## src/rtl/fifo_stream_reader.sv

```systemverilog
`default_nettype none
// ============================================================================
// Module   : fifo_stream_reader
// Purpose  : Drains a synchronous byte FIFO (1-cycle registered read data)
//            onto a valid/ready stream through a 2-entry skid buffer.
// Revision : 1.0 - initial release
// ============================================================================
module fifo_stream_reader #(
  parameter int DATA_WIDTH = 8,
  parameter int CNT_WIDTH  = 16
) (
  input  logic                  clk,
  input  logic                  rst,
  input  logic                  en,
  input  logic                  buf_empty,
  input  logic [DATA_WIDTH-1:0] buf_out,
  output logic                  rd_en,
  output logic [DATA_WIDTH-1:0] m_data,
  output logic                  m_valid,
  input  logic                  m_ready,
  output logic [CNT_WIDTH-1:0]  pop_count,
  output logic                  idle
);

  logic [DATA_WIDTH-1:0] r_entry [2];
  logic                  r_head;
  logic                  r_tail;
  logic [1:0]            r_occ;
  logic                  r_inflight;
  logic [CNT_WIDTH-1:0]  r_pop_count;

  logic                  w_accept;
  logic [2:0]            w_pending;

  assign w_accept = m_valid && m_ready;

  // Entries that will be held after this edge if no new pop is issued; a pop
  // is allowed only while that leaves room for the byte it will return.
  assign w_pending = {1'b0, r_occ} + {2'b00, r_inflight} - {2'b00, w_accept};
  assign rd_en     = en && !buf_empty && (w_pending < 3'd2);

  always_ff @(posedge clk or posedge rst) begin
    if (rst) begin
      r_entry[0]  <= '0;
      r_entry[1]  <= '0;
      r_head      <= 1'b0;
      r_tail      <= 1'b0;
      r_occ       <= 2'd0;
      r_inflight  <= 1'b0;
      r_pop_count <= '0;
    end else begin
      r_inflight <= rd_en;
      if (rd_en) begin
        r_pop_count <= r_pop_count + 1'b1;
      end
      if (r_inflight) begin
        r_entry[r_tail] <= buf_out;
        r_tail          <= ~r_tail;
      end
      if (w_accept) begin
        r_head <= ~r_head;
      end
      r_occ <= r_occ + {1'b0, r_inflight} - {1'b0, w_accept};
    end
  end

  assign m_valid   = (r_occ != 2'd0);
  assign m_data    = r_entry[r_head];
  assign pop_count = r_pop_count;
  assign idle      = (r_occ == 2'd0) && !r_inflight && buf_empty;

endmodule
`default_nettype wire
```

## config.mk

```make
export PLATFORM = asap7
export DESIGN_NAME = fifo_stream_reader
export DESIGN_NICKNAME = d
export VERILOG_FILES = /design/src/rtl/fifo_stream_reader.sv
export SDC_FILE = /design/constraint.sdc
export NUM_CORES = 1
export LEC_CHECK = 0
export ABC_AREA = 1
export ABC_CLOCK_PERIOD_IN_PS = 300
export BUFFER_PORTS_ARGS = -buffer_cell BUFx4_ASAP7_75t_R
export CAP_MARGIN = 20
export CORE_MARGIN = 1
export CORE_UTILIZATION = 54
export CORNER = TC
export CTS_BUF_LIST = BUFx4_ASAP7_75t_R BUFx8_ASAP7_75t_R
export CTS_CLUSTER_SIZE = 30
export DETAILED_ROUTE_END_ITERATION = 8
export PLACE_DENSITY_LB_ADDON = 0.25
export SYNTH_ARGS = -nofsm -noshare
export SYNTH_HDL_FRONTEND = slang
export SYNTH_SLANG_ARGS = --single-unit
```

## constraint.sdc

```tcl
# times in ps, capacitances in fF
create_clock -name clk -period 300 [get_ports clk]
set_input_delay 30 -clock clk [delete_from_list [all_inputs] [get_ports clk]]
set_output_delay 30 -clock clk [all_outputs]
set_load 0.5 [all_outputs]
```

==> key figures, run 1 <==
Run status
  – Status: complete, but fails checks
  – Violated checks: setup timing

Critical path
  – Crit Path Class: flip-flop to primary output
  – Type of origin of the critical path: flip-flop
  – R2R Setup Slk: 2 ps
  – Worst endpoint data arrival time: 275 ps
  – Required time worst endpoint: 270 ps
  – Crit-path max FO: 6
  – Crit end category: primary output

Synthesis
  – Cell count after synthesis: between 200 and 300
  – Flip-flop and latch count after synthesis: 37
  – Syn avg cell area: about 0.14 µm²
  – Total standard cell area after synthesis: 36.6 µm²
  – Warnings, synthesis: 1
  – Sequential share of the synthesized area: 0.383
  – Distinct cell type count of the synthesized netlist: 27

Timing
  – Unrepaired setup endpoints after global routing: yes
  – Maximum clock frequency: about 3300 MHz
  – Worst slew pin tran: ~110 ps
  – Relative max-transition margin: 0.652
  – Final Slew Violations: 0
  – Final critical-path required period: between 300 and 400 ps
  – Setup ws final: -5.47 ps
  – Fin Setup TNS: -5.47 ps
  – Final setup violation count: 1
  – Hold Vio Cnt, Final: 0
  – Final Cycle Share: 1.02
  – Post-Route Skew: approximately 4.1 ps

Placement
  – Post-DP HPWL: between 400 and 500 µm
  – Total instance count after detailed placement: just under 400
  – IO buf count: 39
  – Last weighted congestion value of the routability-driven placer: around 0.55

Die
  – Core ar.: 66.0 µm²
  – Die outline area: about 100 µm²
  – Die W: 10.2 µm
  – Die Ht: between 10 and 15 µm
  – I/O pin total: 40
  – Initial cell density of the core: 0.554
  – Std cell rows: 30

Pwr
  – Pwr dens: between 15000 and 20000 nW/µm²
  – Leakage component of the power: 33.7 nW
  – Largest voltage drop on the vdd net: between 0.004 and 0.005 V

Finish
  – Layout-stage area growth over the synthesis result: 25.0%
  – Antenna diodes: 0
  – Most common cell after layout, fill and taps aside: BUFx4_ASAP7_75t_R
  – Fillers: slightly below 400
  – Commonest cells after routing, fill and taps aside: 43 x BUFx4_ASAP7_75t_R, 38 x NOR2x1_ASAP7_75t_R, 37 x DFFASRHQNx1_ASAP7_75t_R, 37 x TIEHIx1_ASAP7_75t_R, 32 x INVx1_ASAP7_75t_R
  – Count of placed standard cells in the final layout, fillers left out: between 400 and 500
  – Share of layout cells above drive strength 1: 0.340
  – Nets: ~370

Clock tree
  – Clk root buf: BUFx4_ASAP7_75t_R
  – Number of H-tree levels: 2
  – Buffer levels on the longest clock path: 2
  – Clock-pin slew of the registers on the worst-case setup and hold paths: 24 ps
  – Total clock sinks: 37
  – TritonCTS clock tree: built
  – Number of buffers inserted during clock tree synthesis: 5
  – Worst-Skew Late Latency: roughly 57 ps

Job
  – Max_cap viols: 0

Global route
  – Largest net degree at the start of global routing: 38
  – GRT Util Overall: 0.0778
  – First-pass GRT wire length: 1030 µm
  – Vias in the first global route: about 2300
  – Grt total ovfl: 0

Route
  – Iteration-0 DRC Markers: 31
  – Number of nets still failing antenna checks after routing: 0
  – M3 routed WL: about 330 µm
  – DRC violation count after routing: 0
  – Length of routed wiring on M2: about 220 µm
  – Routed length on M4: roughly 42 µm
  – Drt first pass iters: 3
  – Total wire length after detailed routing: about 600 µm
  – Total number of vias: approximately 2400
  – Routed length per placed instance: about 1.5 µm
  – Per-cell via count in the routed design: between 5 and 6

Worst hold path
  – Class of the tightest hold or removal check: input pin to flip-flop
## kinds of logic (layout without fill, tap and decap cells)
logic type | Yosys count | in the layout | synth area share
simple gates | 110 | 110 | 0.327
compound gates | 51 | 51 | 0.150
buf+inv | 48 | 110 | 0.0904
flops | 37 | 37 | 0.383
xor+xnor | 11 | 11 | 0.0482
other cells | 1 | 37 | 0.00120
## what timing repair did
| action | 4_1_cts | 5_1_grt |
|---|---|---|
| gates cloned | 0 | 0 |
| endpoints found under the hold margin | 0 | 7 |
| setup buffers | 6 | 2 |
| resized for setup | 3 | 0 |
| setup endpoints to repair | 1 | 12 |
| hold buffers | 0 | 5 |
| pin swaps | 2 | 3 |
## per-stage QoR
step	util	power [mW]	setup slack [ps]	hold WS, ps	instance area, µm²
floorplan	-	0.619	34.2	40.7	38.2
global placement	0.662	0.715	16.7	65.7	43.7
detailed placement	0.662	0.720	15.0	65.8	43.7
CTS	0.684	0.835	-8.37	0.393	45.2
global route	0.692	0.877	-15.3	0.112	45.7
finish	0.692	0.843	-5.47	2.32	45.7
## area by class of cell
class / count / area, µm² / share of cell area
Clock inverter: 3 / 0.262 / 0.00574
Inverter: 35 / 1.63 / 0.0357
Tap cell: 60 / 1.75 / 0.0383
Clock buffer: 5 / 0.510 / 0.0112
Tie cell: 37 / 1.62 / 0.0354
Multi-Input combinational cell: 172 / 19.2 / 0.420
Timing Repair Buffer: 67 / 6.72 / 0.147
Sequential cell: 37 / 14.0 / 0.307
## where the power goes
| group | switching (mW) | internal [mW] | leakage, nW |
|---|---|---|---|
| clock network | 0.0551 | 0.0354 | 0.904 |
| logic | 0.245 | 0.264 | 26.6 |
| registers | 0.0424 | 0.202 | 6.16 |
## routing by layer
layer	GRT usage	part of all wire
M2	0.163	0.36
M3	0.167	0.54
M4	0.0232	0.069
M5	0.0246	0.039
M6	0	0
M7	0	0
## cell usage after synthesis, drive strengths merged
library cell | instances | area, µm²
NOR2 | 38 | 3.32
DFFASRHQN | 37 | 14.0
NAND2 | 36 | 3.67
INV | 35 | 1.63
NAND3 | 15 | 2.54
AOI21 | 13 | 1.52
BUF | 13 | 1.68
OAI21 | 13 | 1.52
AO21 | 12 | 1.05
OA21 | 12 | 1.22
XOR2 | 9 | 1.44
AND2 | 7 | 0.612
NOR3 | 7 | 1.12
AND3 | 4 | 0.350
AND4 | 2 | 0.233
XNOR2 | 2 | 0.321
AOI211 | 1 | 0.175
OR2 | 1 | 0.117
TIEHI | 1 | 0.0437
## critical path: stages, from the launching register on
cell and delay [ps]:
DFFASRHQNx1_ASAP7_75t_R 66, BUFx6f_ASAP7_75t_R 26, AOI21x1_ASAP7_75t_R 14, AOI21x1_ASAP7_75t_R 22, NOR2x1_ASAP7_75t_R 19, XOR2x2_ASAP7_75t_R 38, NOR2x1_ASAP7_75t_R 14, BUFx4f_ASAP7_75t_R 19
## flip-flops by register name (all words and copies together), names as in the netlist
register,cells
pop_count,16
r_occ,2
r_tail,1
r_inflight,1
r_head,1
r_entry,16
## final timing paths
kind	startpoint	depth (start not counted)	to
worst max-delay path	r_occ[1]	7	rd_en
worst min-delay path	buf_out[6]	2	r_entry[6]
worst max register to register	r_inflight	10	pop_count[0]
worst min register to register	r_entry[12]	2	r_entry[12]
max in group asynchronous	rst	3	r_entry[14]
min in group asynchronous	rst	3	r_entry[8]
Power figures use the tool's default switching activity.
==> inputs of run 2 (changes only) <==
--- a/config.mk
+++ b/config.mk
@@ -7,3 +7,2 @@
 export LEC_CHECK = 0
-export ABC_AREA = 1
 export ABC_CLOCK_PERIOD_IN_PS = 300
==> constraint.sdc (replaced) <==
# times in ps, capacitances in fF
create_clock -name clk -period 300 [get_ports clk]
set_input_delay 45 -clock clk [delete_from_list [all_inputs] [get_ports clk]]
set_output_delay 45 -clock clk [all_outputs]
set_load 0.5 [all_outputs]
==> key figures, run 2 <==
Timing
  – Final critical-path required period: 278 ps (was 305 ps)
  – Fin Setup TNS: 0 ps (was -5.47 ps)
  – Final Cycle Share: 0.926 (was 1.02)
  – Setup ws final: 22.3 ps (was -5.47 ps)
  – Hold Vio Cnt, Final: 0 (unchanged)
  – Final Slew Violations: 0 (unchanged)
  – Post-Route Skew: 3.57 ps (was 4.14 ps)
  – Worst slew pin tran: 143 ps (was 111 ps)
  – Final-layout worst hold slack: 16.9 ps (was 2.32 ps)
  – Maximum clock frequency: 3600 MHz (was 3270 MHz)
  – Unrepaired setup endpoints after global routing: no (was yes)
  – Final setup violation count: 0 (was 1)
  – Relative max-transition margin: 0.552 (was 0.652)

Clock tree
  – Total clock sinks: 37 (unchanged)
  – Buffer levels on the longest clock path: 2 (unchanged)
  – Hold buffer count at cts: 0 (unchanged)
  – Number of buffers inserted during clock tree synthesis: 5 (unchanged)
  – Post-CTS resize count: 0 (was 3)
  – Clock-pin slew of the registers on the worst-case setup and hold paths: 25 ps (was 24 ps)
  – Worst-Skew Late Latency: 56 ps (was 57 ps)
  – # Post-CTS Setup Buffers: 0 (was 6)
  – Number of H-tree levels: 2 (unchanged)
  – TritonCTS clock tree: built (unchanged)
  – Clk root buf: BUFx4_ASAP7_75t_R (unchanged)

Synthesis
  – Synth top area share: 0.510 (was 0.383)
  – Syn avg cell area: 0.152 µm² (was 0.142 µm²)
  – Sequential share of the synthesized area: 0.510 (was 0.383)
  – Ranking of synthesized cells by instance count: 37 x DFFASRHQNx1_ASAP7_75t_R, 29 x INVx1_ASAP7_75t_R, 27 x NAND2x1_ASAP7_75t_R, 26 x OA21x2_ASAP7_75t_R, 15 x XNOR2x2_ASAP7_75t_R (was 38 x NOR2x1_ASAP7_75t_R, 37 x DFFASRHQNx1_ASAP7_75t_R, 32 x INVx1_ASAP7_75t_R, 27 x NAND2x1_ASAP7_75t_R, 14 x NAND3x1_ASAP7_75t_R)
  – Total standard cell area after synthesis: 27.5 µm² (was 36.6 µm²)
  – Warnings, synthesis: 1 (unchanged)
  – Cell taking the most area after synthesis: DFFASRHQNx1_ASAP7_75t_R (unchanged)
  – Post-synthesis async set-or-reset flop share: 1.00 (unchanged)
  – Dominant register cell in the synthesized netlist: DFFASRHQNx1_ASAP7_75t_R (unchanged)
  – Most used standard cell by instance count after synthesis: DFFASRHQNx1_ASAP7_75t_R (was NOR2x1_ASAP7_75t_R)
  – Cell count after synthesis: 181 (was 258)
  – Flip-flop and latch count after synthesis: 37 (unchanged)
  – Distinct cell type count of the synthesized netlist: 22 (was 27)
  – Cell types occupying the most area after synthesis: DFFASRHQNx1_ASAP7_75t_R 51%, OA21x2_ASAP7_75t_R 9.6%, XNOR2x2_ASAP7_75t_R 8.7% (was DFFASRHQNx1_ASAP7_75t_R 38%, NOR2x1_ASAP7_75t_R 9.1%, NAND2x1_ASAP7_75t_R 6.5%)

Die
  – Die Ht: 9.14 µm (was 10.2 µm)
  – I/O pin total: 40 (unchanged)
  – Die outline area: 83.5 µm² (was 105 µm²)
  – Initial cell density of the core: 0.554 (about the same)
  – Die W: 9.14 µm (was 10.2 µm)
  – Core ar.: 49.7 µm² (was 66.0 µm²)
  – Std cell rows: 26 (was 30)

Critical path
  – Crit Path Class: flip-flop to primary output (unchanged)
  – FF-to-FF End: pop_count[12] (was pop_count[0])
  – Number of cells on the worst reg-to-reg path: 4 (was 10)
  – Worst endpoint data arrival time: 233 ps (was 275 ps)
  – Crit-path max FO: 3 (was 6)
  – Origin of the critical flop-to-flop path: pop_count[1] (was r_inflight)
  – Crit end category: primary output (unchanged)
  – Type of origin of the critical path: flip-flop (unchanged)
  – R2R Setup Slk: 34 ps (was 2 ps)
  – Required time worst endpoint: 255 ps (was 270 ps)

Route
  – Iteration-0 DRC Markers: 61 (was 31)
  – Drt first pass iters: 3 (unchanged)
  – Total number of vias: 1826 (was 2414)
  – DRC violation count after routing: 0 (unchanged)
  – Number of nets still failing antenna checks after routing: 0 (unchanged)
  – Routed length per placed instance: 1.42 µm (was 1.47 µm)
  – Per-cell via count in the routed design: 5.82 (was 5.80)
  – Total wire length after detailed routing: 446 µm (was 611 µm)

Finish
  – Layout-stage area growth over the synthesis result: 27.8% (was 25.0%)
  – Most common cell after layout, fill and taps aside: BUFx4_ASAP7_75t_R (unchanged)
  – Share of layout cells above drive strength 1: 0.393 (was 0.340)
  – Nets: 274 (was 368)
  – Commonest cells after routing, fill and taps aside: 44 x BUFx4_ASAP7_75t_R, 37 x DFFASRHQNx1_ASAP7_75t_R, 37 x TIEHIx1_ASAP7_75t_R (was 43 x BUFx4_ASAP7_75t_R, 38 x NOR2x1_ASAP7_75t_R, 37 x DFFASRHQNx1_ASAP7_75t_R, 37 x TIEHIx1_ASAP7_75t_R, 32 x INVx1_ASAP7_75t_R)
  – Antenna diodes: 0 (unchanged)
  – Utilization of the core after routing: 0.708 (was 0.692)

Run status
  – Status: finished clean (was complete, but fails checks)

Placement
  – Last weighted congestion value of the routability-driven placer: 0.515 (was 0.549)
  – IO buf count: 39 (unchanged)
  – Post-DP HPWL: 325 µm (was 469 µm)
  – Worst setup timing slack at the placement stage: 34.6 ps (was 15.0 ps)

Worst hold path
  – Hold wc startpoint: buf_out[0] (was buf_out[6])
  – Class of the tightest hold or removal check: input pin to flip-flop (unchanged)
  – Cell depth of the worst min-delay path: 2 (unchanged)
  – Destination of the worst hold path: r_entry[8] (was r_entry[6])

Pwr
  – Pwr dens: 16300 nW/µm² (was 18400 nW/µm²)
  – Leakage component of the power: 25.7 nW (was 33.7 nW)
  – Post-route total power: 0.573 mW (was 0.843 mW)
  – Largest voltage drop on the vdd net: 0.00344 V (was 0.00404 V)

Global route
  – Vias in the first global route: 1811 (was 2345)
  – Grt total ovfl: 0 (unchanged)
  – Largest net degree at the start of global routing: 38 (unchanged)
  – First-pass GRT wire length: 775 µm (was 1030 µm)
  – GRT Util Overall: 0.0696 (was 0.0778)

Job
  – Max_cap viols: 0 (unchanged)
## run 2: worst max path at each step
stage | endpoint | from
floorplan | pop_count[12] | pop_count[0]
global placement | pop_count[12] | pop_count[1]
detailed placement | pop_count[12] | pop_count[1]
CTS | rd_en | r_occ[1]
global route | rd_en | r_occ[1]
finish | rd_en | r_occ[1]
## run 2: metrics by stage
stage / area [µm²] / cells
2_1_floorplan: 29.1 / 217
3_3_place_gp: 34.4 / 305
3_5_place_dp: 34.4 / 305
4_1_cts: 35.1 / 313
5_1_grt: 35.2 / 314
6_report: 35.2 / 314
## run 2: logic make-up (layout without fill, tap and decap cells)
group | count (synthesis) | count (layout) | share of synthesized area
and+or+nand+nor | 59 | 59 | 0.204
DFF | 37 | 37 | 0.510
buffers and inverters | 37 | 82 | 0.0705
AOI/OAI and AO/OA | 29 | 29 | 0.108
xor gates and xnor gates | 18 | 18 | 0.106
other | 1 | 37 | 0.00159
## run 2: layout make-up
type	instances	area (µm²)
fill	264	14.5
sequential	37	14.0
multi-input combinational	106	11.5
timing repair buffer	45	4.51
tie	37	1.62
tap	52	1.52
inverter	29	1.27
clock buffer	5	0.510
clock inverter	3	0.204
## run 2: power by group
part | total (mW) | internal, mW | switching [mW]
logic | 0.252 | 0.161 | 0.0911
clock network | 0.0845 | 0.0335 | 0.0510
registers | 0.236 | 0.198 | 0.0383
total | 0.573 | 0.392 | 0.180
## run 2: per-layer routing
metal	GRT usage	vias to the layer above	wire length (µm)	share of wire
M3	0.140	126	223	0.50
M6	0	0	0	0
M2	0.150	974	162	0.36
M1	-	702	-	-
M4	0.0259	24	43	0.096
M5	0.0240	0	16	0.036
M7	0	-	0	0
## run 2: worst max-delay path, cell delays in order (launching register included)
cell and delay [ps]:
DFFASRHQNx1_ASAP7_75t_R 69, AO21x1_ASAP7_75t_R 29, AOI21x1_ASAP7_75t_R 18, NOR2x1_ASAP7_75t_R 24, BUFx4_ASAP7_75t_R 37
==> inputs of run 3 (changes only) <==
- ABC_CLOCK_PERIOD_IN_PS: 300 -> 342
- CORE_ASPECT_RATIO: default -> 0.9
- clock period: 300 -> 342 ps (I/O delays scaled with it)
==> key figures, run 3 (synthesized netlist as in run 2, its figures left out) <==
Critical path
  – Worst-path cell with the longest stage delay: DFFASRHQNx1_ASAP7_75t_R (unchanged)
  – Number of cells on the worst reg-to-reg path: 4 (unchanged)
  – Cell Chain, Critical Path: NAND2x1, OA21x2, BUFx4 (was AO21x1, AOI21x1, NOR2x1, BUFx4)
  – Crit. Startpoint: r_head (was r_occ[1])
  – R2R Setup Slk: 69 ps (was 34 ps)
  – Crit-path max FO: 17 (was 3)
  – FF-to-FF End: pop_count[12] (unchanged)
  – Required time worst endpoint: 291 ps (was 255 ps)
  – Type of origin of the critical path: flip-flop (unchanged)
  – Setup crit end: m_data[3] (was rd_en)
  – Worst path max stage delay: 119 ps (was 69 ps)
  – Crit Path Class: flip-flop to primary output (unchanged)
  – Worst endpoint data arrival time: 260 ps (was 233 ps)
  – Origin of the critical flop-to-flop path: pop_count[0] (was pop_count[1])
  – Crit end category: primary output (unchanged)

Timing
  – Fin Setup TNS: 0 ps (unchanged)
  – Maximum clock frequency: between 3000 and 4000 MHz
  – Worst slew pin tran: 149 ps (was 143 ps)
  – Final critical-path required period: just over 300 ps
  – Final setup violation count: 0 (unchanged)
  – Unrepaired setup endpoints after global routing: no (unchanged)
  – Final Cycle Share: 0.910
  – Post-Route Skew: 3.34 ps (was 3.57 ps)
  – Hold Vio Cnt, Final: 0 (unchanged)
  – Setup ws final: 30.7 ps (was 22.3 ps)
  – Relative max-transition margin: 0.534 (was 0.552)
  – Final Slew Violations: 0 (unchanged)

Clock tree
  – Buffer levels on the longest clock path: 2 (unchanged)
  – Hold buffer count at cts: 0 (unchanged)
  – TritonCTS clock tree: built (unchanged)
  – Total clock sinks: 37 (unchanged)
  – Clk root buf: BUFx4_ASAP7_75t_R (unchanged)
  – Worst-Skew Late Latency: 55 ps (was 56 ps)
  – Clock-pin slew of the registers on the worst-case setup and hold paths: 22 ps (was 25 ps)
  – # Post-CTS Setup Buffers: 0 (unchanged)
  – Number of buffers inserted during clock tree synthesis: 5 (unchanged)
  – Post-CTS resize count: 0 (unchanged)
  – Number of H-tree levels: 2 (unchanged)

Finish
  – Utilization of the core after routing: 0.719 (was 0.708)
  – Nets: 270 (was 274)
  – Most common cell after layout, fill and taps aside: BUFx4_ASAP7_75t_R (unchanged)
  – Antenna diodes: 0 (unchanged)
  – Commonest cells after routing, fill and taps aside: 45 x BUFx4_ASAP7_75t_R, 37 x DFFASRHQNx1_ASAP7_75t_R, 37 x TIEHIx1_ASAP7_75t_R (was 44 x BUFx4_ASAP7_75t_R, 37 x DFFASRHQNx1_ASAP7_75t_R, 37 x TIEHIx1_ASAP7_75t_R)
  – Fillers: 264 (unchanged)
  – Share of layout cells above drive strength 1: 0.384 (was 0.393)
  – Layout-stage area growth over the synthesis result: 26.1% (was 27.8%)

Die
  – Core ar.: 48.3 µm² (was 49.7 µm²)
  – I/O pin total: 40 (unchanged)
  – Die W: 9.52 µm (was 9.14 µm)
  – Initial cell density of the core: 0.570 (was 0.554)
  – Die outline area: 83.5 µm² (about the same)
  – Die Ht: 8.77 µm (was 9.14 µm)
  – Std cell rows: 24 (was 26)

Global route
  – First-pass GRT wire length: 741 µm (was 775 µm)
  – Grt total ovfl: 0 (unchanged)
  – GRT Util Overall: 0.0692 (was 0.0696)
  – Vias in the first global route: 1732 (was 1811)
  – Largest net degree at the start of global routing: 38 (unchanged)

Route
  – M3 routed WL: 217 µm (was 223 µm)
  – Length of routed wiring on M2: 151 µm (was 162 µm)
  – Drt first pass iters: 2 (was 3)
  – Routed length on M4: 39 µm (was 43 µm)
  – Routed length per placed instance: 1.41 µm (was 1.42 µm)
  – Number of nets still failing antenna checks after routing: 0 (unchanged)
  – DRC violation count after routing: 0 (unchanged)
  – Total wire length after detailed routing: 430 µm (was 446 µm)
  – Total number of vias: 1770 (was 1826)
  – Per-cell via count in the routed design: 5.78 (was 5.82)
  – Iteration-0 DRC Markers: 11 (was 61)

Pwr
  – Comb pwr share: 0.404 (was 0.440)
  – Clock share of power: 0.150 (was 0.148)
  – Largest voltage drop on the vdd net: 0.00306 V (was 0.00344 V)
  – Sequential Power Share: 0.447 (was 0.412)
  – Power spent charging and discharging nets: 0.154 mW (was 0.180 mW)
  – Net switching fraction of the power: 0.310 (was 0.315)
  – Leakage component of the power: 25.2 nW (was 25.7 nW)
  – Pwr dens: 14300 nW/µm² (was 16300 nW/µm²)
  – Internal power component: 0.342 mW (was 0.392 mW)

Job
  – Max_cap viols: 0 (unchanged)

Placement
  – Last weighted congestion value of the routability-driven placer: 0.499 (was 0.515)
  – IO buf count: 39 (unchanged)
  – Worst setup timing slack at the placement stage: 67.5 ps (was 34.6 ps)
  – Post-DP HPWL: 320 µm (was 325 µm)

Worst hold path
  – Hold wc startpoint: buf_out[7] (was buf_out[0])
  – Class of the tightest hold or removal check: input pin to flip-flop (unchanged)
  – Cell depth of the worst min-delay path: 2 (unchanged)

Run status
  – Status: finished clean (unchanged)
## run 3: power groups by stage
stage	registers (mW)	clock network, mW	logic (mW)
final	0.222	0.0744	0.200
after global routing	0.226	0.0793	0.211
after CTS	0.222	0.0754	0.202
after detailed placement	0.225	0	0.201
after global placement	0.224	0	0.200
after floorplan	0.210	0	0.151
## run 3: worst max-delay path, delay by kind of cell, from the launching register on
kind / cells / cell delay [ps]
flops: 1 / 119
buf+inv: 1 / 24
compound gates: 1 / 26
simple gates: 1 / 35
## run 3: cell type report
class / count / area [µm²] / share of cell area
Sequential cell: 37 / 14.0 / 0.404
Multi-Input combinational cell: 106 / 11.5 / 0.332
Timing Repair Buffer: 41 / 4.16 / 0.120
Tie cell: 37 / 1.62 / 0.0466
Tap cell: 48 / 1.40 / 0.0403
Inverter: 29 / 1.27 / 0.0366
Clock buffer: 6 / 0.612 / 0.0176
Clock inverter: 2 / 0.117 / 0.00336
## run 3: worst min path at each step
stage,to,slack [ps]
6_report,r_entry[15],25
5_1_grt,r_entry[3],22
4_1_cts,r_entry[9],24
3_5_place_dp,pop_count[14],67
3_3_place_gp,pop_count[14],65
2_1_floorplan,pop_count[14],60
## run 3: per-layer routing
layer / global-route usage / vias to the layer above / share of wire
M7: 0 / - / 0
M6: 0 / 0 / 0
M3: 0.139 / 86 / 0.50
M1: - / 695 / -
M4: 0.0300 / 28 / 0.091
M2: 0.140 / 961 / 0.35
M5: 0.0303 / 0 / 0.053
## run 3: per-stage QoR
step / area (µm²) / cells / power, mW / hold slack (ps)
6_report: 34.7 / 306 / 0.496 / 25.0
5_1_grt: 34.7 / 306 / 0.516 / 22.3
3_5_place_dp: 34.0 / 298 / 0.426 / 66.7
2_1_floorplan: 29.1 / 217 / 0.361 / 59.9
3_3_place_gp: 34.0 / 298 / 0.424 / 65.0
4_1_cts: 34.7 / 306 / 0.499 / 24.3
